This run uses the IHP SG13G2 PDK with a modified .lib file. The gates' delay, capacitance and power values were changed, so the results differ from those of the original IHP SG13G2. The other PDK files (.lef, .gds, wire RC) are unchanged.

<file path="config.mk">
export PLATFORM = ihp-sg13g2
export DESIGN_NAME = calc_entry_ctrl
export DESIGN_NICKNAME = d
export VERILOG_FILES = /design/src/rtl/calc_pkg.sv /design/src/rtl/calc_entry_ctrl.sv
export SDC_FILE = /design/constraint.sdc
export NUM_CORES = 1
export LEC_CHECK = 0
export BUFFER_PORTS_ARGS = -buffer_cell sg13g2_buf_2
export CAP_MARGIN = 20
export CORE_MARGIN = 30
export CORE_UTILIZATION = 51
export CTS_CLUSTER_DIAMETER = 200
export DETAILED_ROUTE_END_ITERATION = 16
export GPL_TIMING_DRIVEN = 0
export LIB_FILES = /design/modified/sg13g2_stdcell_typ_1p20V_25C.lib
export PLACE_DENSITY = 0.8
export SYNTH_ARGS = -nofsm -noshare
export SYNTH_HDL_FRONTEND = slang
export SYNTH_SLANG_ARGS = --single-unit
</file>
<file path="constraint.sdc">
create_clock -name clk -period 1.45 [get_ports clk]
set_input_delay 0.145 -clock clk [delete_from_list [all_inputs] [get_ports clk]]
set_output_delay 0.145 -clock clk [all_outputs]
set_load 0.02 [all_outputs]
</file>
<file path="src/rtl/calc_pkg.sv">
// Shared types for the calculator keypad front-end: key codes, FSM states and op encodings.
package calc_pkg;

   typedef enum logic [1:0] {
      KEY_DIGIT = 2'b00,
      KEY_ADD   = 2'b01,
      KEY_SUB   = 2'b10,
      KEY_EQ    = 2'b11
   } key_type_e;

   typedef enum logic [2:0] {
      S_A    = 3'd0,
      S_OP   = 3'd1,
      S_B    = 3'd2,
      S_EQ   = 3'd3,
      S_EXEC = 3'd4,
      S_OUT  = 3'd5
   } state_e;

   localparam logic OP_ADD = 1'b0;
   localparam logic OP_SUB = 1'b1;

endpackage

</file>
<file path="src/rtl/calc_entry_ctrl.sv">
// Keypad-driven front-end for the combinational add/sub calculator: collects A, op, B, EQ,
// holds registered operands for the sibling calculator and captures its result one cycle later.
module calc_entry_ctrl
   import calc_pkg::*;
#(
   parameter int DW    = 4,
   parameter int CNT_W = 8
) (
   input  logic             clk,
   input  logic             rst_n,
   input  logic             clear,
   input  logic             key_valid,
   output logic             key_ready,
   input  logic [1:0]       key_type,
   input  logic [DW-1:0]    key_data,
   output logic [DW-1:0]    calc_a,
   output logic [DW-1:0]    calc_b,
   output logic             calc_op,
   input  logic [DW:0]      calc_result,
   output logic             res_valid,
   input  logic             res_ready,
   output logic [DW:0]      res_data,
   output logic             busy,
   output logic [CNT_W-1:0] op_count
);

   state_e           state_q, state_d;
   logic [DW-1:0]    calc_a_q, calc_a_d;
   logic [DW-1:0]    calc_b_q, calc_b_d;
   logic             calc_op_q, calc_op_d;
   logic [DW:0]      res_data_q, res_data_d;
   logic             res_valid_q, res_valid_d;
   logic [CNT_W-1:0] op_count_q, op_count_d;

   key_type_e kt;
   logic      key_fire;
   logic      entry_state;

   assign kt          = key_type_e'(key_type);
   assign entry_state = (state_q == S_A) || (state_q == S_OP) ||
                        (state_q == S_B) || (state_q == S_EQ);
   // clear masks ready so a key coincident with an abort is never consumed
   assign key_ready   = entry_state && !clear;
   assign key_fire    = key_valid && key_ready;

   always_comb begin
      state_d     = state_q;
      calc_a_d    = calc_a_q;
      calc_b_d    = calc_b_q;
      calc_op_d   = calc_op_q;
      res_data_d  = res_data_q;
      res_valid_d = res_valid_q;
      op_count_d  = op_count_q;

      if (clear) begin
         state_d     = S_A;
         calc_a_d    = '0;
         calc_b_d    = '0;
         calc_op_d   = OP_ADD;
         res_valid_d = 1'b0;
      end else begin
         case (state_q)
            S_A: begin
               if (key_fire && kt == KEY_DIGIT) begin
                  calc_a_d = key_data;
                  state_d  = S_OP;
               end
            end
            S_OP: begin
               if (key_fire) begin
                  case (kt)
                     KEY_DIGIT: calc_a_d = key_data;
                     KEY_ADD: begin
                        calc_op_d = OP_ADD;
                        state_d   = S_B;
                     end
                     KEY_SUB: begin
                        calc_op_d = OP_SUB;
                        state_d   = S_B;
                     end
                     default: ;
                  endcase
               end
            end
            S_B: begin
               if (key_fire) begin
                  case (kt)
                     KEY_DIGIT: begin
                        calc_b_d = key_data;
                        state_d  = S_EQ;
                     end
                     KEY_ADD: calc_op_d = OP_ADD;
                     KEY_SUB: calc_op_d = OP_SUB;
                     default: ;
                  endcase
               end
            end
            S_EQ: begin
               if (key_fire) begin
                  if (kt == KEY_DIGIT) calc_b_d = key_data;
                  else if (kt == KEY_EQ) state_d = S_EXEC;
               end
            end
            S_EXEC: begin
               // operands have been registered for a full cycle, so the result has settled
               res_data_d  = calc_result;
               res_valid_d = 1'b1;
               op_count_d  = op_count_q + CNT_W'(1);
               state_d     = S_OUT;
            end
            S_OUT: begin
               if (res_ready) begin
                  res_valid_d = 1'b0;
                  calc_a_d    = '0;
                  calc_b_d    = '0;
                  calc_op_d   = OP_ADD;
                  state_d     = S_A;
               end
            end
            default: state_d = S_A;
         endcase
      end
   end

   always_ff @(posedge clk or negedge rst_n) begin
      if (!rst_n) begin
         state_q     <= S_A;
         calc_a_q    <= '0;
         calc_b_q    <= '0;
         calc_op_q   <= OP_ADD;
         res_data_q  <= '0;
         res_valid_q <= 1'b0;
         op_count_q  <= '0;
      end else begin
         state_q     <= state_d;
         calc_a_q    <= calc_a_d;
         calc_b_q    <= calc_b_d;
         calc_op_q   <= calc_op_d;
         res_data_q  <= res_data_d;
         res_valid_q <= res_valid_d;
         op_count_q  <= op_count_d;
      end
   end

   assign calc_a    = calc_a_q;
   assign calc_b    = calc_b_q;
   assign calc_op   = calc_op_q;
   assign res_data  = res_data_q;
   assign res_valid = res_valid_q;
   assign op_count  = op_count_q;
   assign busy      = (state_q == S_EXEC) || (state_q == S_OUT);

endmodule

</file>
<file path="ihp-sg13g2_excerpts/config.mk">
# Excerpt of ihp-sg13g2/config.mk
# The design's config.mk overrides what is set with ?=.
export DONT_USE_CELLS += \
sg13g2_lgcp_1 \
sg13g2_sighold \
sg13g2_slgcp_1 \
sg13g2_dfrbp_2
export IO_PLACER_V ?= Metal2
export IO_PLACER_H ?= Metal3
export MIN_ROUTING_LAYER    ?= Metal2
export MAX_ROUTING_LAYER    ?= Metal5
</file>
<file path="ihp-sg13g2_excerpts/tech.lef">
# Excerpt of ihp-sg13g2/lef/sg13g2_tech.lef
LAYER Metal1
  TYPE ROUTING ;
  DIRECTION HORIZONTAL ;
  PITCH 0.42 ;
  WIDTH 0.16 ;
END Metal1
LAYER Metal2
  TYPE ROUTING ;
  DIRECTION VERTICAL ;
  PITCH 0.48 ;
  WIDTH 0.20 ;
END Metal2
LAYER Metal3
  TYPE ROUTING ;
  DIRECTION HORIZONTAL ;
  PITCH 0.42 ;
  WIDTH 0.20 ;
END Metal3
LAYER Metal4
  TYPE ROUTING ;
  DIRECTION VERTICAL ;
  PITCH 0.48 ;
  WIDTH 0.20 ;
END Metal4
LAYER Metal5
  TYPE ROUTING ;
  DIRECTION HORIZONTAL ;
  PITCH 0.42 ;
  WIDTH 0.20 ;
END Metal5
# Excerpt of ihp-sg13g2/lef/sg13g2_stdcell.lef
SITE CoreSite
  CLASS CORE ;
  SIZE 0.48 BY 3.78 ;
END CoreSite
</file>
<file path="ihp-sg13g2_excerpts/setRC.tcl">
# Excerpt of ihp-sg13g2/setRC.tcl
# Resistance in kohm and capacitance in pF, per um of wire. Final timing uses extracted values instead.
set_layer_rc -layer Metal2 -resistance 2.53519E-03 -capacitance 1.69121E-04
set_layer_rc -layer Metal3 -resistance 1.54329E-03 -capacitance 1.82832E-04
set_layer_rc -layer Metal4 -resistance 6.31424E-04 -capacitance 1.66454E-04
set_layer_rc -layer Metal5 -resistance 6.84051E-04 -capacitance 8.57431E-05
set_wire_rc -signal -resistance 2.07259E-03 -capacitance 1.73072E-04
set_wire_rc -clock -resistance 2.48603E-03 -capacitance 1.44812E-04
</file>
<file path="ihp-sg13g2_excerpts/modified/cells.lib">
/* Modified .lib (not the original IHP SG13G2 values) */
/* An excerpt, not the whole library; the values are the modified ones that the flow read. Cells:
   for some kinds of gate, the type with the most total area after synthesis (run 1). Some cells of
   the worst setup path after layout (run 1) are included. Delay tables are given for some arcs of
   that path, cut to the rows and columns near its slews and loads. Of an arc's conditions, only
   those that set its delay on the path are kept. The other tables are samples, cut to their first
   index points. Everything else is left out. */
/* /design/modified/sg13g2_stdcell_typ_1p20V_25C.lib (modified) */
library (sg13g2_stdcell_typ_1p20V_25C) {
  delay_model : table_lookup;
  capacitive_load_unit (1,pf);
  leakage_power_unit : "1pW";
  time_unit : "1ns";
  voltage_unit : "1V";
  nom_voltage : 1.2;
  power_lut_template (POWER_7x7ds1) {
    variable_1 : input_transition_time;
    variable_2 : total_output_net_capacitance;
  }
  lu_table_template (TIMING_DELAY_7x7ds1) {
    variable_1 : input_net_transition;
    variable_2 : total_output_net_capacitance;
  }
  power_lut_template (passive_POWER_7x1ds1) {
    variable_1 : input_transition_time;
  }
  cell (sg13g2_a21oi_1) {
    area : 9.072;
    cell_leakage_power : 263.297;
    pin (Y) {
      direction : "output";
      function : "!((A1*A2)+B1)";
    }
    pin (A1) {
      direction : "input";
      capacitance : 0.0029235;
      rise_capacitance : 0.00289634;
      fall_capacitance : 0.00295066;
    }
    pin (A2) {
      direction : "input";
      capacitance : 0.00295801;
      rise_capacitance : 0.00300295;
      fall_capacitance : 0.00291307;
    }
    pin (B1) {
      direction : "input";
      capacitance : 0.00279194;
      rise_capacitance : 0.00286034;
      fall_capacitance : 0.00272356;
    }
  }
  cell (sg13g2_a21oi_2) {
    area : 14.5152;
    pin (Y) {
      direction : "output";
      function : "!((A1*A2)+B1)";
      timing () {
        related_pin : "A1";
        timing_sense : negative_unate;
        timing_type : combinational;
        cell_fall (TIMING_DELAY_7x7ds1) {
          index_1 ("0.0966, 0.174");
          index_2 ("0.001, 0.0468");
          values ( \
            "0.0599005, 0.16512", \
            "0.0758254, 0.19974" \
          );
        }
      }
    }
    pin (A1) {
      direction : "input";
      capacitance : 0.00563865;
      rise_capacitance : 0.00558537;
      fall_capacitance : 0.00569192;
    }
    pin (A2) {
      direction : "input";
      capacitance : 0.00589787;
      rise_capacitance : 0.00598622;
      fall_capacitance : 0.00580952;
    }
    pin (B1) {
      direction : "input";
      capacitance : 0.00547091;
      rise_capacitance : 0.0056082;
      fall_capacitance : 0.0053336;
    }
  }
  cell (sg13g2_and2_1) {
    area : 9.072;
    cell_leakage_power : 169.26;
    pin (X) {
      direction : "output";
      function : "(A*B)";
      timing () {
        related_pin : "A";
        timing_sense : positive_unate;
        timing_type : combinational;
        cell_rise (TIMING_DELAY_7x7ds1) {
          index_1 ("0.0186, 0.0966, 0.174");
          index_2 ("0.001, 0.0234, 0.039");
          values ( \
            "0.0643086, 0.13103, 0.173421", \
            "0.0955326, 0.163198, 0.205516", \
            "0.116023, 0.184489, 0.227027" \
          );
        }
      }
    }
    pin (A) {
      direction : "input";
      capacitance : 0.00256799;
      rise_capacitance : 0.00256981;
      fall_capacitance : 0.00256615;
    }
    pin (B) {
      direction : "input";
      capacitance : 0.00256148;
      rise_capacitance : 0.00261539;
      fall_capacitance : 0.00250757;
    }
  }
  cell (sg13g2_buf_1) {
    area : 7.2576;
    cell_leakage_power : 216.221;
    pin (X) {
      direction : "output";
      function : "A";
    }
    pin (A) {
      direction : "input";
      capacitance : 0.00298767;
      rise_capacitance : 0.0030264;
      fall_capacitance : 0.00294895;
    }
  }
  cell (sg13g2_buf_2) {
    area : 9.072;
    pin (X) {
      direction : "output";
      function : "A";
      timing () {
        related_pin : "A";
        timing_sense : positive_unate;
        timing_type : combinational;
        cell_fall (TIMING_DELAY_7x7ds1) {
          index_1 ("0.0186, 0.0966, 0.174");
          index_2 ("0.001, 0.0468");
          values ( \
            "0.0567744, 0.113988", \
            "0.0905157, 0.148939", \
            "0.112699, 0.172894" \
          );
        }
      }
    }
    pin (A) {
      direction : "input";
      capacitance : 0.00345742;
      rise_capacitance : 0.00351516;
      fall_capacitance : 0.00339969;
    }
  }
  cell (sg13g2_buf_4) {
    area : 14.5152;
    pin (X) {
      direction : "output";
      function : "A";
      timing () {
        related_pin : "A";
        timing_sense : positive_unate;
        timing_type : combinational;
        cell_rise (TIMING_DELAY_7x7ds1) {
          index_1 ("0.0186, 0.0966");
          index_2 ("0.001, 0.0936");
          values ( \
            "0.0659023, 0.136219", \
            "0.104683, 0.176099" \
          );
        }
      }
    }
    pin (A) {
      direction : "input";
      capacitance : 0.00488684;
      rise_capacitance : 0.00509414;
      fall_capacitance : 0.00467955;
    }
  }
  cell (sg13g2_dfrbpq_1) {
    area : 48.9888;
    cell_leakage_power : 648.355;
    pin (Q) {
      direction : "output";
      function : "IQ";
      timing () {
        related_pin : "CLK";
        timing_sense : non_unate;
        timing_type : rising_edge;
        cell_fall (TIMING_DELAY_7x7ds1) {
          index_1 ("0.0186, 0.0966, 0.174");
          index_2 ("0.001, 0.0234, 0.039");
          values ( \
            "0.168171, 0.227939, 0.265667", \
            "0.209164, 0.26907, 0.306947", \
            "0.236723, 0.296597, 0.334433" \
          );
        }
      }
    }
    pin (CLK) {
      direction : "input";
      capacitance : 0.0034344;
      rise_capacitance : 0.00368199;
      fall_capacitance : 0.00314555;
      internal_power () {
        rise_power (passive_POWER_7x1ds1) {
          index_1 ("0.0186, 0.0966");
          values ( \
            "0.0150236, 0.0144983" \
          );
        }
      }
    }
    pin (D) {
      direction : "input";
      capacitance : 0.00176033;
      rise_capacitance : 0.00174782;
      fall_capacitance : 0.00177285;
    }
    pin (RESET_B) {
      direction : "input";
      capacitance : 0.00630746;
      rise_capacitance : 0.00631977;
      fall_capacitance : 0.00629719;
    }
    ff (IQ,IQN) {
      clear : "RESET_B'";
      clocked_on : "CLK";
      next_state : "D";
    }
  }
  cell (sg13g2_inv_1) {
    area : 5.4432;
    cell_leakage_power : 95.1348;
    pin (Y) {
      direction : "output";
      function : "!(A)";
    }
    pin (A) {
      direction : "input";
      capacitance : 0.00338359;
      rise_capacitance : 0.00344466;
      fall_capacitance : 0.00332254;
    }
  }
  cell (sg13g2_inv_2) {
    area : 7.2576;
    pin (Y) {
      direction : "output";
      function : "!(A)";
      timing () {
        related_pin : "A";
        timing_sense : negative_unate;
        timing_type : combinational;
        cell_rise (TIMING_DELAY_7x7ds1) {
          index_1 ("0.0966, 0.174");
          index_2 ("0.001, 0.0468");
          values ( \
            "0.0427526, 0.160929", \
            "0.0524847, 0.203333" \
          );
        }
      }
    }
    pin (A) {
      direction : "input";
      capacitance : 0.00669636;
      rise_capacitance : 0.00681615;
      fall_capacitance : 0.00657655;
    }
  }
  cell (sg13g2_mux2_1) {
    area : 18.144;
    cell_leakage_power : 475.434;
    pin (X) {
      direction : "output";
      function : "(!S*A0)+(S*A1)";
      timing () {
        related_pin : "S";
        timing_sense : negative_unate;
        timing_type : combinational;
        when : "(A0 * !A1)";
        cell_fall (TIMING_DELAY_7x7ds1) {
          index_1 ("0.0186, 0.0966, 0.174");
          index_2 ("0.001, 0.0234, 0.039");
          values ( \
            "0.187119, 0.276323, 0.325095", \
            "0.232189, 0.321296, 0.370232", \
            "0.260909, 0.349857, 0.398994" \
          );
        }
      }
      internal_power () {
        related_pin : "S";
        rise_power (POWER_7x7ds1) {
          index_1 ("0.0186, 0.0966");
          index_2 ("0.001, 0.0234");
          values ( \
            "0.0108014, 0.0112543", \
            "0.0106927, 0.0111226" \
          );
        }
      }
    }
    pin (A0) {
      direction : "input";
      capacitance : 0.00392058;
      rise_capacitance : 0.00398044;
      fall_capacitance : 0.00386069;
    }
    pin (A1) {
      direction : "input";
      capacitance : 0.0040673;
      rise_capacitance : 0.00412693;
      fall_capacitance : 0.00400767;
    }
    pin (S) {
      direction : "input";
      capacitance : 0.00712094;
      rise_capacitance : 0.00718619;
      fall_capacitance : 0.00705568;
    }
  }
  cell (sg13g2_nand2_1) {
    area : 7.2576;
    cell_leakage_power : 186.052;
    pin (Y) {
      direction : "output";
      function : "!(A*B)";
    }
    pin (A) {
      direction : "input";
      capacitance : 0.00360741;
      rise_capacitance : 0.00365955;
      fall_capacitance : 0.00355528;
    }
    pin (B) {
      direction : "input";
      capacitance : 0.00372265;
      rise_capacitance : 0.00387004;
      fall_capacitance : 0.00357525;
    }
  }
  cell (sg13g2_nand2b_2) {
    area : 14.5152;
    pin (Y) {
      direction : "output";
      function : "!(!A_N*B)";
      timing () {
        related_pin : "A_N";
        timing_sense : positive_unate;
        timing_type : combinational;
        cell_fall (TIMING_DELAY_7x7ds1) {
          index_1 ("0.0186, 0.0966");
          index_2 ("0.001, 0.0468, 0.078");
          values ( \
            "0.122952, 0.27482, 0.372262", \
            "0.178685, 0.330881, 0.428449" \
          );
        }
      }
    }
    pin (A_N) {
      direction : "input";
      capacitance : 0.0027496;
      rise_capacitance : 0.00279011;
      fall_capacitance : 0.0027091;
    }
    pin (B) {
      direction : "input";
      capacitance : 0.00701958;
      rise_capacitance : 0.00713547;
      fall_capacitance : 0.00690367;
    }
  }
  cell (sg13g2_nor2_1) {
    area : 7.2576;
    cell_leakage_power : 166.676;
    pin (Y) {
      direction : "output";
      function : "!(A+B)";
      timing () {
        related_pin : "A";
        timing_sense : negative_unate;
        timing_type : combinational;
        cell_rise (TIMING_DELAY_7x7ds1) {
          index_1 ("0.0186, 0.0966");
          index_2 ("0.001, 0.0234");
          values ( \
            "0.0377531, 0.155625", \
            "0.0590495, 0.183636" \
          );
        }
      }
    }
    pin (A) {
      direction : "input";
      capacitance : 0.00276702;
      rise_capacitance : 0.00274108;
      fall_capacitance : 0.00279295;
    }
    pin (B) {
      direction : "input";
      capacitance : 0.00265634;
      rise_capacitance : 0.00272342;
      fall_capacitance : 0.00258926;
    }
  }
  cell (sg13g2_o21ai_1) {
    area : 9.072;
    cell_leakage_power : 176.03;
    pin (Y) {
      direction : "output";
      function : "!((A1+A2)*B1)";
      timing () {
        related_pin : "A1";
        timing_sense : negative_unate;
        timing_type : combinational;
        cell_rise (TIMING_DELAY_7x7ds1) {
          index_1 ("0.0186, 0.0966");
          index_2 ("0.001, 0.0234");
          values ( \
            "0.070852, 0.237045", \
            "0.101069, 0.271394" \
          );
        }
      }
    }
    pin (A1) {
      direction : "input";
      capacitance : 0.00340527;
      rise_capacitance : 0.00349882;
      fall_capacitance : 0.00331171;
    }
    pin (A2) {
      direction : "input";
      capacitance : 0.00337401;
      rise_capacitance : 0.00356282;
      fall_capacitance : 0.0031852;
    }
    pin (B1) {
      direction : "input";
      capacitance : 0.00324173;
      rise_capacitance : 0.00333262;
      fall_capacitance : 0.00315084;
    }
  }
  cell (sg13g2_or2_1) {
    area : 9.072;
    cell_leakage_power : 224.045;
    pin (X) {
      direction : "output";
      function : "(A+B)";
      timing () {
        related_pin : "A";
        timing_sense : positive_unate;
        timing_type : combinational;
        cell_rise (TIMING_DELAY_7x7ds1) {
          index_1 ("0.0186, 0.0966");
          index_2 ("0.001, 0.0234");
          values ( \
            "0.062567, 0.135799", \
            "0.103819, 0.177631" \
          );
        }
      }
    }
    pin (A) {
      direction : "input";
      capacitance : 0.00232062;
      rise_capacitance : 0.00231174;
      fall_capacitance : 0.0023295;
    }
    pin (B) {
      direction : "input";
      capacitance : 0.00215929;
      rise_capacitance : 0.00220802;
      fall_capacitance : 0.00211055;
    }
  }
  cell (sg13g2_xnor2_1) {
    area : 14.5152;
    cell_leakage_power : 317.47;
    pin (Y) {
      direction : "output";
      function : "!(A^B)";
      timing () {
        related_pin : "A";
        timing_sense : non_unate;
        timing_type : combinational;
        cell_rise (TIMING_DELAY_7x7ds1) {
          index_1 ("0.0186, 0.0966");
          index_2 ("0.001, 0.0234");
          values ( \
            "0.0598357, 0.205057", \
            "0.0901316, 0.240441" \
          );
        }
      }
      internal_power () {
        related_pin : "B";
        rise_power (POWER_7x7ds1) {
          index_1 ("0.0186, 0.0966, 0.174");
          index_2 ("0.001, 0.0234, 0.039");
          values ( \
            "0.00875013, 0.00871376, 0.00851524", \
            "0.00837922, 0.00855263, 0.00851049", \
            "0.00838536, 0.00856797, 0.00850748" \
          );
        }
      }
    }
    pin (A) {
      direction : "input";
      capacitance : 0.00556557;
      rise_capacitance : 0.00559843;
      fall_capacitance : 0.00553271;
    }
    pin (B) {
      direction : "input";
      capacitance : 0.00503743;
      rise_capacitance : 0.00505851;
      fall_capacitance : 0.00501634;
    }
  }
}
</file>
Results with the modified .lib:
-- The excerpt's cells in the synthesized netlist (run 1)
- instances and area (cell ; number ; total area (um2)):
    dfrbpq_1 ; 26 ; 1273.7
    mux2_1 ; 14 ; 254.0
    xnor2_1 ; 7 ; 101.6
    and2_1 ; 11 ; 99.8
    nand2_1 ; 8 ; 58.1
    nor2_1 ; 7 ; 50.8
    nand2b_2 ; 3 ; 43.5
    a21oi_1 ; 3 ; 27.2
    inv_1 ; 5 ; 27.2
    o21ai_1 ; 2 ; 18.1
    or2_1 ; 2 ; 18.1
    a21oi_2 ; 1 ; 14.5
    buf_1 ; 1 ; 7.3
    inv_2 ; 1 ; 7.3
    other types (12) ; 20 ; 241.3
    total ; 111 ; 2242.6

-- Cell delays on the worst setup path of the routed design (run 1)
Loads are pin plus wire capacitance. Wire resistance can move a delay away from a plain table lookup.
- kind: register to register
- launch clock arrival: 0.2078 ns
- arc by arc (cell ; arc ; edge in and out ; wire delay to the input (ns) ; input slew (ns) ; fanout ; load capacitance (pF) ; arc delay (ns)):
    dfrbpq_1 ; CLK->Q ; rise->fall ; 0.0000 ; 0.0722 ; 3 ; 0.0200 ; 0.2469
    buf_2 ; A->X ; fall->fall ; 0.0002 ; 0.0753 ; 8 ; 0.0373 ; 0.1270
    nand2b_2 ; A_N->Y ; fall->fall ; 0.0002 ; 0.0649 ; 4 ; 0.0201 ; 0.2194
    inv_2 ; A->Y ; fall->rise ; 0.0002 ; 0.1393 ; 5 ; 0.0290 ; 0.1311
    a21oi_2 ; A1->Y ; rise->fall ; 0.0003 ; 0.1119 ; 2 ; 0.0158 ; 0.0982
    nand2b_2 ; B->Y ; fall->rise ; 0.0001 ; 0.0709 ; 1 ; 0.0068 ; 0.0628
    buf_4 ; A->X ; rise->rise ; 0.0001 ; 0.0486 ; 4 ; 0.0355 ; 0.1070
    mux2_1 ; S->X ; rise->fall ; 0.0002 ; 0.0476 ; 1 ; 0.0063 ; 0.2248
- data arrival time: 1.4263 ns
- data required time: 1.5414 ns
- setup slack: 0.1151 ns

Results with the modified .lib:
==> results of run 1 <==
## what timing repair did
action                                  CTS  global route
setup buffers                             0             3
resized for setup                         0             1
hold buffers                              0             0
endpoints found under the setup margin    0            10
## kinds of logic after synthesis
logic type | after synthesis | synth area share [%]
simple gates | 46 | 19.7
flops | 26 | 56.8
mux | 14 | 11.3
xor+xnor | 10 | 6.47
compound gates | 8 | 3.80
buf+inv | 7 | 1.86
## final cells by class
cell class | instances | area, sq um | share of cell area (%)
buffer | 1 | 7.26 | 0.264
clock buffer | 7 | 63.5 | 2.31
inverter | 6 | 34.5 | 1.25
multi-input combinational | 78 | 927 | 33.7
sequential | 26 | 1270 | 46.3
timing repair buffer | 49 | 445 | 16.2
## registers in the layout, indices dropped and copies added, names as in the netlist
register / flops
calc_a: 4
calc_b: 4
calc_op: 1
op_count: 8
res_data: 5
res_valid: 1
state_q: 3
## report_power, final
part | internal (mW) | switching [mW] | total (mW)
sequential | 1.37 | 0.0210 | 1.39
clock | 0.0930 | 0.167 | 0.260
combinational | 0.0707 | 0.0788 | 0.150
## per-layer routing
layer | GRT usage, % | routed length (um)
Metal2 | 11.6 | 2720
Metal3 | 5.74 | 1920
Metal4 | 0 | 89
Metal5 | 0 | 0
## placed cells by master, fill, tap and decap left out, types with 2 or more instances in the layout
cell type / instances
sg13g2_a21oi_1: 3
sg13g2_and2_1: 11
sg13g2_and4_1: 2
sg13g2_buf_1: 7
sg13g2_buf_2: 48
sg13g2_buf_4: 2
sg13g2_dfrbpq_1: 26
sg13g2_inv_1: 5
sg13g2_mux2_1: 14
sg13g2_nand2_1: 8
sg13g2_nand2b_2: 3
sg13g2_nand3_1: 2
sg13g2_nand4_1: 2
sg13g2_nor2_1: 7
sg13g2_nor2b_1: 2
sg13g2_nor3_1: 2
sg13g2_nor4_1: 2
sg13g2_o21ai_1: 2
sg13g2_or2_1: 2
sg13g2_xnor2_1: 7
sg13g2_xor2_1: 3
## through the flow
stage,setup WS (ns),hold slack [ns]
finish,0.115,0.0502
global route,0.00366,0.0284
CTS,0.0110,0.0419
detailed placement,0.0451,0.274
global placement,0.129,0.306
floorplan,0.229,0.203
## worst max-delay path, delay by kind of cell, from the launching register on
family	cells	cell delay, ns
mux	1	0.22
buf+inv	3	0.37
simple gates	2	0.28
flops	1	0.25
compound gates	1	0.10
## final timing paths
kind	end	slack (ns)	cells after the start
max reg2reg	calc_b[2]	0.12	7
max	calc_b[2]	0.12	7
min reg2reg	res_valid	0.34	2
min	state_q[2]	0.05	2
min in group asynchronous	calc_b[3]	0.28	2
max in group asynchronous	calc_a[0]	0.85	3
==> impl_results.html, run 1 <==
<table>
<tr><th>Metric</th><th>Value</th></tr>
<tr><th colspan="2">Worst setup path</th></tr>
<tr><td>Capturing element type of the critical path</td><td>flop</td></tr>
<tr><td>Type of origin of the critical path</td><td>flop</td></tr>
<tr><td>Critical path origin</td><td>state_q[1]</td></tr>
<tr><td>Data required time of the worst path</td><td>1.54 ns</td></tr>
<tr><td>Endpoint arrival time on the critical path</td><td>about 1.4 ns</td></tr>
<tr><td>Library cell contributing the largest single delay on the critical path</td><td>sg13g2_dfrbpq_1</td></tr>
<tr><td>Slowest stage delay, CP</td><td>roughly 0.25 ns</td></tr>
<tr><td>Cells traversed along the worst timing path</td><td>buf_2 -&gt; nand2b_2 -&gt; inv_2 -&gt; a21oi_2 -&gt; nand2b_2 -&gt; buf_4 -&gt; mux2_1</td></tr>
<tr><td>Critical path class</td><td>flop to flop</td></tr>
<tr><td>Worst reg2reg startpoint</td><td>state_q[1]</td></tr>
<tr><td>Max FO, Critical Path</td><td>8</td></tr>
<tr><td>Dominant cell type by count on the critical path</td><td>sg13g2_nand2b_2</td></tr>
<tr><th colspan="2">STA</th></tr>
<tr><td>Final Cycle Share</td><td>92.1%</td></tr>
<tr><td>Headroom to the max-slew limit</td><td>between 80% and 90%</td></tr>
<tr><td>RSZ-0062 raised after global routing</td><td>no</td></tr>
<tr><td>Achievable frequency</td><td>about 750 MHz</td></tr>
<tr><td>Number of failing hold endpoints at the final stage</td><td>0</td></tr>
<tr><td>Number of pins with negative max-slew slack in the final report</td><td>0</td></tr>
<tr><td>Measured slew at the worst slew-check pin</td><td>about 0.25 ns</td></tr>
<tr><td>Final total negative setup slack</td><td>0 ns</td></tr>
<tr><td>Worst-case clock skew</td><td>around 0.0056 ns</td></tr>
<tr><td>Final setup violating endpoints</td><td>0</td></tr>
<tr><td>Max-fanout violation count</td><td>0</td></tr>
<tr><td>Post-layout min period</td><td>approximately 1.3 ns</td></tr>
<tr><th colspan="2">Cells and area</th></tr>
<tr><td>Share of layout cells above drive strength 1</td><td>roughly 34%</td></tr>
<tr><td>Antenna cell count</td><td>0</td></tr>
<tr><td>Post-Route Utilization</td><td>65.1%</td></tr>
<tr><td>Net count of the finished layout</td><td>around 180</td></tr>
<tr><td>Non-Filler Cell Area, Final</td><td>0.00275 sq mm</td></tr>
<tr><td>Relative area change from synthesis to final layout</td><td>22.7%</td></tr>
<tr><td>Fillcell total</td><td>between 200 and 250</td></tr>
<tr><td>Cell Count, Final, Fillers Out</td><td>between 150 and 200</td></tr>
<tr><th colspan="2">Worst hold path</th></tr>
<tr><td>Worst Hold Class</td><td>input port to flop</td></tr>
<tr><td>Worst min-delay path startpoint</td><td>clear</td></tr>
<tr><th colspan="2">Drt</th></tr>
<tr><td>Per-cell routed wire length</td><td>28.3 um</td></tr>
<tr><td>First-pass detailed-route iteration total</td><td>4</td></tr>
<tr><td>Number of DRC violations after detailed-routing iteration 0</td><td>64</td></tr>
<tr><td>Antenna-violating nets left</td><td>0</td></tr>
<tr><td>Ratio of routed vias to standard cells</td><td>5.81</td></tr>
<tr><td>DRC errors left</td><td>0</td></tr>
<tr><td>Vias</td><td>970</td></tr>
<tr><td>Detailed-route wire length</td><td>roughly 4700 um</td></tr>
<tr><th colspan="2">Logic synthesis</th></tr>
<tr><td>Leading area contributor after synthesis</td><td>sg13g2_dfrbpq_1</td></tr>
<tr><td>Synthesized netlist net count</td><td>~130</td></tr>
<tr><td>Prevailing post-synth register cell</td><td>sg13g2_dfrbpq_1</td></tr>
<tr><td>Mean post-synth cell area</td><td>20.2 sq um</td></tr>
<tr><td>Sequential share of the synthesized area</td><td>56.8%</td></tr>
<tr><td>Share of the synthesized area in the top cell type</td><td>roughly 57%</td></tr>
<tr><td>Post-synthesis instance total</td><td>approximately 110</td></tr>
<tr><td>Most instantiated cells after synthesis</td><td>sg13g2_dfrbpq_1, sg13g2_mux2_1, sg13g2_and2_1</td></tr>
<tr><td>Number of warning messages in the yosys log</td><td>1</td></tr>
<tr><td>Most area-consuming cells after synthesis</td><td>sg13g2_dfrbpq_1, sg13g2_mux2_1, sg13g2_xnor2_1, sg13g2_and2_1, sg13g2_nand2_1</td></tr>
<tr><td>Most frequent cell after synthesis</td><td>sg13g2_dfrbpq_1</td></tr>
<tr><td>Post-synthesis instance area</td><td>around 0.0022 sq mm</td></tr>
<tr><td>Flop and latch count out of synthesis</td><td>26</td></tr>
<tr><td>Number of unique standard cell types used by synthesis</td><td>26</td></tr>
<tr><th colspan="2">Clocking</th></tr>
<tr><td>Insertion delay to the later sink of the worst-skew pair</td><td>roughly 0.21 ns</td></tr>
<tr><td>CTS tree</td><td>done</td></tr>
<tr><td>Clock Tree Buf Depth</td><td>2</td></tr>
<tr><td>TritonCTS sink count</td><td>26</td></tr>
<tr><td>Clock-pin slew on the worst setup and hold paths</td><td>roughly 0.080 ns</td></tr>
<tr><td>H-tree Lvls</td><td>2</td></tr>
<tr><td>Number of buffers added by the clock tree synthesis step</td><td>5</td></tr>
<tr><td>Cell chosen for the clock root</td><td>sg13g2_buf_2</td></tr>
<tr><th colspan="2">Place</th></tr>
<tr><td>Count of input and output buffers</td><td>40</td></tr>
<tr><td>Routability Congestion</td><td>0.541</td></tr>
<tr><td>Placed inst area</td><td>roughly 0.0026 sq mm</td></tr>
<tr><td>Number of placed instances, taps included</td><td>between 150 and 200</td></tr>
<tr><td>Final HPWL DP</td><td>between 3000 and 4000 um</td></tr>
<tr><th colspan="2">Pwr</th></tr>
<tr><td>Power per standard cell area</td><td>between 600 and 700 mW/mm^2</td></tr>
<tr><td>Leakage Power</td><td>roughly 150 nW</td></tr>
<tr><td>Total power</td><td>roughly 1.8 mW</td></tr>
<tr><td>Worst VDD drop</td><td>between 4 and 5 mV</td></tr>
<tr><th colspan="2">Floorplan</th></tr>
<tr><td>Io pins</td><td>~40</td></tr>
<tr><td>Site Rows</td><td>17</td></tr>
<tr><td>Std-Cell Core Area</td><td>about 0.0042 sq mm</td></tr>
<tr><td>Die X</td><td>about 130 um</td></tr>
<tr><td>Die span in y</td><td>126 um</td></tr>
<tr><td>Initial core utilization</td><td>53.1%</td></tr>
<tr><td>Area of the die</td><td>roughly 0.016 sq mm</td></tr>
<tr><td>Number of tap cells added at floorplan</td><td>0</td></tr>
<tr><th colspan="2">Global route</th></tr>
<tr><td>Number of global-route vias before repair</td><td>between 900 and 1k</td></tr>
<tr><td>Maximum number of pins on one net before global-route repair</td><td>9</td></tr>
<tr><td>GR Util All Layers</td><td>approximately 4.2%</td></tr>
<tr><td>Global-route wire length before repair</td><td>6930 um</td></tr>
<tr><td>Aggregate global routing overflow</td><td>0</td></tr>
<tr><td>Number of antenna violations at the first check in global routing</td><td>0</td></tr>
<tr><th colspan="2">Run status</th></tr>
<tr><td>Status</td><td>finished clean</td></tr>
<tr><th colspan="2">Run</th></tr>
<tr><td>Max-capacitance violation count</td><td>0</td></tr>
</table>
No activity file was read; power rests on OpenSTA's default activity.
==> run 2: changes to the inputs <==
==> constraint.sdc (replaced) <==
create_clock -name clk -period 1.5 [get_ports clk]
set_input_delay 0.15 -clock clk [delete_from_list [all_inputs] [get_ports clk]]
set_output_delay 0.15 -clock clk [all_outputs]
set_load 0.02 [all_outputs]
Results with the modified .lib:
==> run 2 against run 1 <==
Design area decreased by 0.33%; sequential cell count unchanged; combinational power decreased by 3%; clock skew about the same; clock power decreased by 4%; largest power group unchanged; maximum frequency decreased by 3.1%; sequential power decreased by 4%; setup slack improved by 0.0071 ns.
==> impl_results.html, run 2 (same netlist as run 1, synthesis figures left out) <==
<table>
<tr><th>Metric</th><th>Value</th></tr>
<tr><th colspan="2">Place</th></tr>
<tr><td>Routability Congestion</td><td>around 0.54</td></tr>
<tr><td>Number of placed instances, taps included</td><td>157</td></tr>
<tr><td>Count of input and output buffers</td><td>40</td></tr>
<tr><td>Final HPWL DP</td><td>approximately 3900 um</td></tr>
<tr><th colspan="2">Drt</th></tr>
<tr><td>DRC errors left</td><td>0</td></tr>
<tr><td>Vias</td><td>963</td></tr>
<tr><td>Ratio of routed vias to standard cells</td><td>5.80</td></tr>
<tr><td>Antenna-violating nets left</td><td>0</td></tr>
<tr><td>First-pass detailed-route iteration total</td><td>4</td></tr>
<tr><td>Detailed-route wire length</td><td>between 4000 and 5000 um</td></tr>
<tr><td>Per-cell routed wire length</td><td>between 20 and 30 um</td></tr>
<tr><td>Number of DRC violations after detailed-routing iteration 0</td><td>41</td></tr>
<tr><th colspan="2">Worst setup path</th></tr>
<tr><td>Endpoint arrival time on the critical path</td><td>about 1.5 ns</td></tr>
<tr><td>Reg-to-reg critical path endpoint</td><td>calc_a[1]</td></tr>
<tr><td>Data required time of the worst path</td><td>1.59 ns</td></tr>
<tr><td>Destination of the critical timing path</td><td>calc_a[1]</td></tr>
<tr><td>Crit. path cell count</td><td>7</td></tr>
<tr><td>Cells traversed along the worst timing path</td><td>buf_1 -&gt; nand2b_2 -&gt; inv_2 -&gt; a21oi_2 -&gt; nand2b_2 -&gt; buf_4 -&gt; mux2_1</td></tr>
<tr><td>Buffering stage count on the worst path with inverters included</td><td>3</td></tr>
<tr><td>Register-to-register path setup slack</td><td>roughly 0.12 ns</td></tr>
<tr><td>Type of origin of the critical path</td><td>flop</td></tr>
<tr><td>Dominant cell type by count on the critical path</td><td>sg13g2_nand2b_2</td></tr>
<tr><td>Worst reg2reg startpoint</td><td>state_q[1]</td></tr>
<tr><td>Capturing element type of the critical path</td><td>flop</td></tr>
<tr><td>Slowest stage delay, CP</td><td>~0.25 ns</td></tr>
<tr><td>Critical path origin</td><td>state_q[1]</td></tr>
<tr><td>Family of cells with the greatest summed delay on the critical path</td><td>buffers and inverters</td></tr>
<tr><td>Library cell contributing the largest single delay on the critical path</td><td>sg13g2_nand2b_2</td></tr>
<tr><td>Max FO, Critical Path</td><td>8</td></tr>
<tr><td>Critical path class</td><td>flop to flop</td></tr>
<tr><td>Reg2reg path depth</td><td>7</td></tr>
<tr><th colspan="2">Clocking</th></tr>
<tr><td>H-tree Lvls</td><td>2</td></tr>
<tr><td>Cell chosen for the clock root</td><td>sg13g2_buf_2</td></tr>
<tr><td>CTS tree</td><td>done</td></tr>
<tr><td>Clock-pin slew on the worst setup and hold paths</td><td>about 0.080 ns</td></tr>
<tr><td>TritonCTS sink count</td><td>26</td></tr>
<tr><td>Post-cts gate resize count</td><td>0</td></tr>
<tr><td>Clock Tree Buf Depth</td><td>2</td></tr>
<tr><td>Insertion delay to the later sink of the worst-skew pair</td><td>around 0.21 ns</td></tr>
<tr><td>Number of buffers added by the clock tree synthesis step</td><td>5</td></tr>
<tr><th colspan="2">Floorplan</th></tr>
<tr><td>Initial core utilization</td><td>between 50% and 60%</td></tr>
<tr><td>Area of the die</td><td>0.0160 sq mm</td></tr>
<tr><td>Std-Cell Core Area</td><td>approximately 0.0042 sq mm</td></tr>
<tr><td>Io pins</td><td>slightly above 40</td></tr>
<tr><td>Die X</td><td>between 100 and 150 um</td></tr>
<tr><td>Number of tap cells added at floorplan</td><td>0</td></tr>
<tr><td>Die span in y</td><td>between 100 and 150 um</td></tr>
<tr><td>Site Rows</td><td>17</td></tr>
<tr><th colspan="2">Global route</th></tr>
<tr><td>GR Util All Layers</td><td>4.18%</td></tr>
<tr><td>Global-route wire length before repair</td><td>just under 7000 um</td></tr>
<tr><td>Number of antenna violations at the first check in global routing</td><td>0</td></tr>
<tr><td>Maximum number of pins on one net before global-route repair</td><td>9</td></tr>
<tr><td>Number of global-route vias before repair</td><td>between 900 and 1k</td></tr>
<tr><td>Aggregate global routing overflow</td><td>0</td></tr>
<tr><th colspan="2">STA</th></tr>
<tr><td>Worst-case clock skew</td><td>0.00564 ns</td></tr>
<tr><td>Number of pins with negative max-slew slack in the final report</td><td>0</td></tr>
<tr><td>RSZ-0062 raised after global routing</td><td>yes</td></tr>
<tr><td>Headroom to the max-slew limit</td><td>90.1%</td></tr>
<tr><td>Final Cycle Share</td><td>91.9%</td></tr>
<tr><td>Achievable frequency</td><td>726 MHz</td></tr>
<tr><td>Measured slew at the worst slew-check pin</td><td>about 0.25 ns</td></tr>
<tr><td>Number of failing hold endpoints at the final stage</td><td>0</td></tr>
<tr><td>Post-layout min period</td><td>roughly 1.4 ns</td></tr>
<tr><td>Max-fanout violation count</td><td>0</td></tr>
<tr><td>Final setup violating endpoints</td><td>0</td></tr>
<tr><th colspan="2">Cells and area</th></tr>
<tr><td>Max FFs per register</td><td>8</td></tr>
<tr><td>Commonest cells after routing, fill and taps aside</td><td>sg13g2_buf_2, sg13g2_dfrbpq_1, sg13g2_mux2_1</td></tr>
<tr><td>Relative area change from synthesis to final layout</td><td>22.2%</td></tr>
<tr><td>Commonest non-fill, non-tap cell in the layout</td><td>sg13g2_buf_2</td></tr>
<tr><td>Net count of the finished layout</td><td>182</td></tr>
<tr><td>Cell Count, Final, Fillers Out</td><td>166</td></tr>
<tr><td>Share of layout cells above drive strength 1</td><td>roughly 33%</td></tr>
<tr><td>Antenna cell count</td><td>0</td></tr>
<tr><th colspan="2">Run status</th></tr>
<tr><td>Status</td><td>finished clean</td></tr>
<tr><th colspan="2">Run</th></tr>
<tr><td>Max-capacitance violation count</td><td>0</td></tr>
<tr><th colspan="2">Pwr</th></tr>
<tr><td>Leakage Power</td><td>around 150 nW</td></tr>
<tr><td>Power per standard cell area</td><td>about 630 mW/mm^2</td></tr>
<tr><td>Worst VDD drop</td><td>roughly 4.2 mV</td></tr>
<tr><td>Total power</td><td>about 1.7 mW</td></tr>
<tr><th colspan="2">Worst hold path</th></tr>
<tr><td>Worst Hold Class</td><td>input port to flop</td></tr>
</table>
==> run 2: cell count changes in the layout (fill, tap and decap cells not counted), sizes merged <==
cell  delta
buf      -1
==> run 2: routing by layer <==
metal / part of all wire, % / global-route usage, % / wire (um)
Metal5: 0 / 0 / 0
Metal4: 1.6 / 0 / 77
Metal3: 40 / 5.74 / 1890
Metal2: 58 / 11.6 / 2760
==> run 2: cell type report <==
class / count / area (sq um)
Buffer: 1 / 7.26
Clock buffer: 7 / 63.5
Fill cell: 219 / 1480
Inverter: 6 / 34.5
Multi-Input combinational cell: 78 / 927
Sequential cell: 26 / 1270
Timing Repair Buffer: 48 / 435
==> run 2: worst min-delay path by stage <==
stage / from / to / slack (ns) / depth (start not counted)
floorplan: clear / res_valid / 0.21 / 1
global placement: op_count[7] / op_count[7] / 0.31 / 1
detailed placement: clear / state_q[2] / 0.28 / 2
CTS: clear / state_q[2] / 0.05 / 2
global route: clear / state_q[2] / 0.03 / 2
finish: clear / state_q[2] / 0.06 / 2
==> run 2: power by group <==
part	internal, mW	switching (mW)
clock network	0.0899	0.159
logic	0.0682	0.0767
registers	1.32	0.0202
total	1.48	0.256
==> run 2: timing repair <==
action,in CTS,in global routing
setup buffers,0,2
hold buffers,0,0
endpoints found under the setup margin,0,9
==> run 2: metrics by stage <==
step	utilization (%)	setup slack [ns]	TNS (ns)	hold WS (ns)	area [sq um]
6_report	64.9	0.122	0	0.0592	2740
5_1_grt	64.9	-0.0164	-0.0164	0.0334	2740
4_1_cts	64.2	0.0610	0	0.0469	2710
3_5_place_dp	62.7	0.0951	0	0.279	2650
3_3_place_gp	61.7	0.179	0	0.306	2610
2_1_floorplan	-	0.279	0	0.208	2240
==> run 3: changes to the inputs <==
--- a/config.mk
+++ b/config.mk
@@ -7,13 +7,15 @@
 export LEC_CHECK = 0
 export BUFFER_PORTS_ARGS = -buffer_cell sg13g2_buf_2
 export CAP_MARGIN = 20
-export CORE_MARGIN = 30
-export CORE_UTILIZATION = 51
+export CELL_PAD_IN_SITES_DETAIL_PLACEMENT = 1
+export CELL_PAD_IN_SITES_GLOBAL_PLACEMENT = 2
+export CORE_MARGIN = 20
+export CORE_UTILIZATION = 37
 export CTS_CLUSTER_DIAMETER = 200
 export DETAILED_ROUTE_END_ITERATION = 16
 export GPL_TIMING_DRIVEN = 0
 export LIB_FILES = /design/modified/sg13g2_stdcell_typ_1p20V_25C.lib
-export PLACE_DENSITY = 0.8
+export PLACE_DENSITY_LB_ADDON = 0.1
 export SYNTH_ARGS = -nofsm -noshare
 export SYNTH_HDL_FRONTEND = slang
 export SYNTH_SLANG_ARGS = --single-unit
==> constraint.sdc (replaced) <==
create_clock -name clk -period 1.6 [get_ports clk]
set_input_delay 0.16 -clock clk [delete_from_list [all_inputs] [get_ports clk]]
set_output_delay 0.16 -clock clk [all_outputs]
set_load 0.02 [all_outputs]
Results with the modified .lib:
==> run 3 against run 2 <==
Routed wire length down 8.7%; first-iteration DRC count rose by 24%; cell count down 1.2%; critical path depth is 1 lower; register-to-register slack improved by 0.04 ns; utilization decreased by 16 points; global-route usage grew 0.23 points; total power decreased by 2.6%; clock power increased by 18%; sequential share of layout area barely moved; count of clock-buffer cells in the layout unchanged; clock skew up 0.0010 ns; critical path type unchanged; largest cell class unchanged; highest routed layer is now Metal3.
==> impl_results.html, run 3 (same netlist as run 1, synthesis figures left out) <==
<table>
<tr><th>Metric</th><th>Value</th></tr>
<tr><th colspan="2">Cells and area</th></tr>
<tr><td>Antenna cell count</td><td>0</td></tr>
<tr><td>Share of layout cells above drive strength 1</td><td>roughly 32%</td></tr>
<tr><td>Relative area change from synthesis to final layout</td><td>22.2%</td></tr>
<tr><td>Fillcell total</td><td>372</td></tr>
<tr><td>Commonest cells after routing, fill and taps aside</td><td>sg13g2_buf_2, sg13g2_dfrbpq_1, sg13g2_mux2_1</td></tr>
<tr><td>Commonest non-fill, non-tap cell in the layout</td><td>sg13g2_buf_2</td></tr>
<tr><td>Max FFs per register</td><td>8</td></tr>
<tr><td>Net count of the finished layout</td><td>between 150 and 200</td></tr>
<tr><th colspan="2">Pwr</th></tr>
<tr><td>Net switching component of the power</td><td>between 0.2 and 0.25 mW</td></tr>
<tr><td>Leakage Power</td><td>235 nW</td></tr>
<tr><td>Proportion of power drawn by combinational gates</td><td>around 7.6%</td></tr>
<tr><td>Clock network power share</td><td>17.4%</td></tr>
<tr><td>Switching share of power</td><td>about 15%</td></tr>
<tr><td>Cell internal pwr</td><td>approximately 1.4 mW</td></tr>
<tr><td>Register share of total power</td><td>between 70% and 80%</td></tr>
<tr><td>Power per standard cell area</td><td>617 mW/mm^2</td></tr>
<tr><td>Worst VDD drop</td><td>between 6 and 7 mV</td></tr>
<tr><th colspan="2">Place</th></tr>
<tr><td>Routability Congestion</td><td>0.507</td></tr>
<tr><td>Final HPWL DP</td><td>about 3500 um</td></tr>
<tr><td>Post-place setup slack</td><td>roughly 0.16 ns</td></tr>
<tr><td>Count of input and output buffers</td><td>40</td></tr>
<tr><th colspan="2">Worst setup path</th></tr>
<tr><td>Endpoint arrival time on the critical path</td><td>~1.5 ns</td></tr>
<tr><td>Library cell contributing the largest single delay on the critical path</td><td>sg13g2_mux2_1</td></tr>
<tr><td>Family of cells with the greatest summed delay on the critical path</td><td>simple AND/OR/NAND/NOR gates</td></tr>
<tr><td>Capturing element type of the critical path</td><td>flop</td></tr>
<tr><td>Slowest stage delay, CP</td><td>about 0.25 ns</td></tr>
<tr><td>Critical path class</td><td>flop to flop</td></tr>
<tr><td>Buffering stage count on the worst path with inverters included</td><td>2</td></tr>
<tr><td>Dominant cell type by count on the critical path</td><td>sg13g2_nand2b_2</td></tr>
<tr><td>Cells traversed along the worst timing path</td><td>buf_1 -&gt; nand2b_2 -&gt; inv_2 -&gt; a21oi_2 -&gt; nand2b_2 -&gt; mux2_1</td></tr>
<tr><td>Type of origin of the critical path</td><td>flop</td></tr>
<tr><td>Data required time of the worst path</td><td>~1.7 ns</td></tr>
<tr><td>Max FO, Critical Path</td><td>8</td></tr>
<tr><th colspan="2">Drt</th></tr>
<tr><td>Vias</td><td>between 800 and 900</td></tr>
<tr><td>First-pass detailed-route iteration total</td><td>3</td></tr>
<tr><td>Metal2 layer wirelength in the final routing</td><td>roughly 2600 um</td></tr>
<tr><td>Detailed-route wire length</td><td>4310 um</td></tr>
<tr><td>Number of DRC violations after detailed-routing iteration 0</td><td>51</td></tr>
<tr><td>Routed length on Metal4</td><td>0 um</td></tr>
<tr><td>DRC errors left</td><td>0</td></tr>
<tr><td>Per-cell routed wire length</td><td>approximately 26 um</td></tr>
<tr><td>Antenna-violating nets left</td><td>0</td></tr>
<tr><td>Ratio of routed vias to standard cells</td><td>approximately 5.4</td></tr>
<tr><td>Metal3 wire len</td><td>about 1800 um</td></tr>
<tr><th colspan="2">Floorplan</th></tr>
<tr><td>Site Rows</td><td>19</td></tr>
<tr><td>Die X</td><td>118 um</td></tr>
<tr><td>Std-Cell Core Area</td><td>0.00555 sq mm</td></tr>
<tr><td>Die span in y</td><td>118 um</td></tr>
<tr><td>Initial core utilization</td><td>around two fifths</td></tr>
<tr><td>Number of tap cells added at floorplan</td><td>0</td></tr>
<tr><td>Io pins</td><td>41</td></tr>
<tr><td>Area of the die</td><td>0.0139 sq mm</td></tr>
<tr><th colspan="2">Clocking</th></tr>
<tr><td>Post-CTS Hold Buffers</td><td>0</td></tr>
<tr><td>Clock-pin slew on the worst setup and hold paths</td><td>approximately 0.05 ns</td></tr>
<tr><td>CTS tree</td><td>done</td></tr>
<tr><td>Insertion delay to the later sink of the worst-skew pair</td><td>around 0.19 ns</td></tr>
<tr><td>Post-cts gate resize count</td><td>0</td></tr>
<tr><td>H-tree Lvls</td><td>2</td></tr>
<tr><td>TritonCTS sink count</td><td>26</td></tr>
<tr><td>Cell chosen for the clock root</td><td>sg13g2_buf_4</td></tr>
<tr><td>Number of buffers added by the clock tree synthesis step</td><td>5</td></tr>
<tr><td>Post-CTS setup buffer count</td><td>0</td></tr>
<tr><td>Clock Tree Buf Depth</td><td>2</td></tr>
<tr><th colspan="2">STA</th></tr>
<tr><td>Measured slew at the worst slew-check pin</td><td>~0.25 ns</td></tr>
<tr><td>Least setup slack across all paths after layout</td><td>~0.17 ns</td></tr>
<tr><td>Final total negative setup slack</td><td>0 ns</td></tr>
<tr><td>Final Cycle Share</td><td>around nine tenths</td></tr>
<tr><td>Number of failing hold endpoints at the final stage</td><td>0</td></tr>
<tr><td>RSZ-0062 raised after global routing</td><td>no</td></tr>
<tr><td>Max-fanout violation count</td><td>0</td></tr>
<tr><td>Number of pins with negative max-slew slack in the final report</td><td>0</td></tr>
<tr><td>Achievable frequency</td><td>about 700 MHz</td></tr>
<tr><td>Post-layout min period</td><td>roughly 1.4 ns</td></tr>
<tr><td>Final setup violating endpoints</td><td>0</td></tr>
<tr><td>Headroom to the max-slew limit</td><td>approximately 90%</td></tr>
<tr><td>Worst-case clock skew</td><td>around 0.0066 ns</td></tr>
<tr><th colspan="2">Global route</th></tr>
<tr><td>Metal3 Resource Use GR</td><td>under 10%</td></tr>
<tr><td>GR Util All Layers</td><td>4.41%</td></tr>
<tr><td>Aggregate global routing overflow</td><td>0</td></tr>
<tr><td>Most used routing layer in global routing</td><td>Metal2</td></tr>
<tr><td>Metal4 Use GR</td><td>0%</td></tr>
<tr><td>Global routing Metal2 resource utilization</td><td>around 11%</td></tr>
<tr><td>Maximum number of pins on one net before global-route repair</td><td>9</td></tr>
<tr><td>Number of antenna violations at the first check in global routing</td><td>0</td></tr>
<tr><td>Number of global-route vias before repair</td><td>roughly 1.0k</td></tr>
<tr><td>Global-route wire length before repair</td><td>6690 um</td></tr>
<tr><th colspan="2">Run</th></tr>
<tr><td>Max-capacitance violation count</td><td>0</td></tr>
<tr><th colspan="2">Run status</th></tr>
<tr><td>Status</td><td>finished clean</td></tr>
<tr><th colspan="2">Worst hold path</th></tr>
<tr><td>Worst Hold Class</td><td>input port to flop</td></tr>
</table>
==> run 3: final cells by class <==
| cell class | count | area (sq um) | share of cell area [%] |
|---|---|---|---|
| Sequential cell | 26 | 1270 | 46.5 |
| Inverter | 6 | 34.5 | 1.26 |
| Buffer | 1 | 7.26 | 0.265 |
| Clock buffer | 7 | 90.7 | 3.31 |
| Timing Repair Buffer | 46 | 406 | 14.8 |
| Multi-Input combinational cell | 78 | 927 | 33.8 |
==> run 3: final timing paths <==
path	start	endpoint	slack, ns	depth (start not counted)
worst max-delay path	state_q[1]	calc_b[2]	0.17	6
worst min-delay path	calc_result[4]	res_data[4]	0.19	2
worst max register to register	state_q[1]	calc_b[2]	0.17	6
worst min register to register	op_count[7]	op_count[7]	0.31	1
max in group asynchronous	rst_n	op_count[7]	0.96	3
min in group asynchronous	rst_n	calc_op	0.32	2
==> run 3: metrics by stage <==
step	power, mW	instance area (sq um)	instances	utilization [%]	hold slack, ns
finish	1.69	2740	164	49.4	0.194
detailed placement	1.41	2650	157	47.7	0.308
floorplan	1.35	2240	111	-	0.218
CTS	1.70	2740	164	49.4	0.190
global route	1.73	2740	164	49.4	0.191
global placement	1.41	2610	151	46.9	0.305
==> run 3: per-layer routing <==
| metal | vias to the layer above | share of wire (%) |
|---|---|---|
| Metal1 | 503 | - |
| Metal2 | 378 | 59 |
| Metal3 | 0 | 41 |
| Metal4 | 0 | 0 |
| Metal5 | - | 0 |
==> run 3: worst reg2reg max path, stage delays in order (launching register included) <==
cell and delay (ns):
sg13g2_dfrbpq_1 0.24, sg13g2_buf_1 0.18, sg13g2_nand2b_2 0.23, sg13g2_inv_2 0.11
sg13g2_a21oi_2 0.10, sg13g2_nand2b_2 0.20, sg13g2_mux2_1 0.25
==> run 3: power by group through the flow <==
stage / Sequential [mW] / Clock [mW] / Combinational [mW]
floorplan: 1.30 / 0 / 0.0462
global placement: 1.28 / 0 / 0.127
detailed placement: 1.28 / 0 / 0.132
CTS: 1.27 / 0.303 / 0.132
global route: 1.27 / 0.322 / 0.140
finish: 1.27 / 0.295 / 0.129
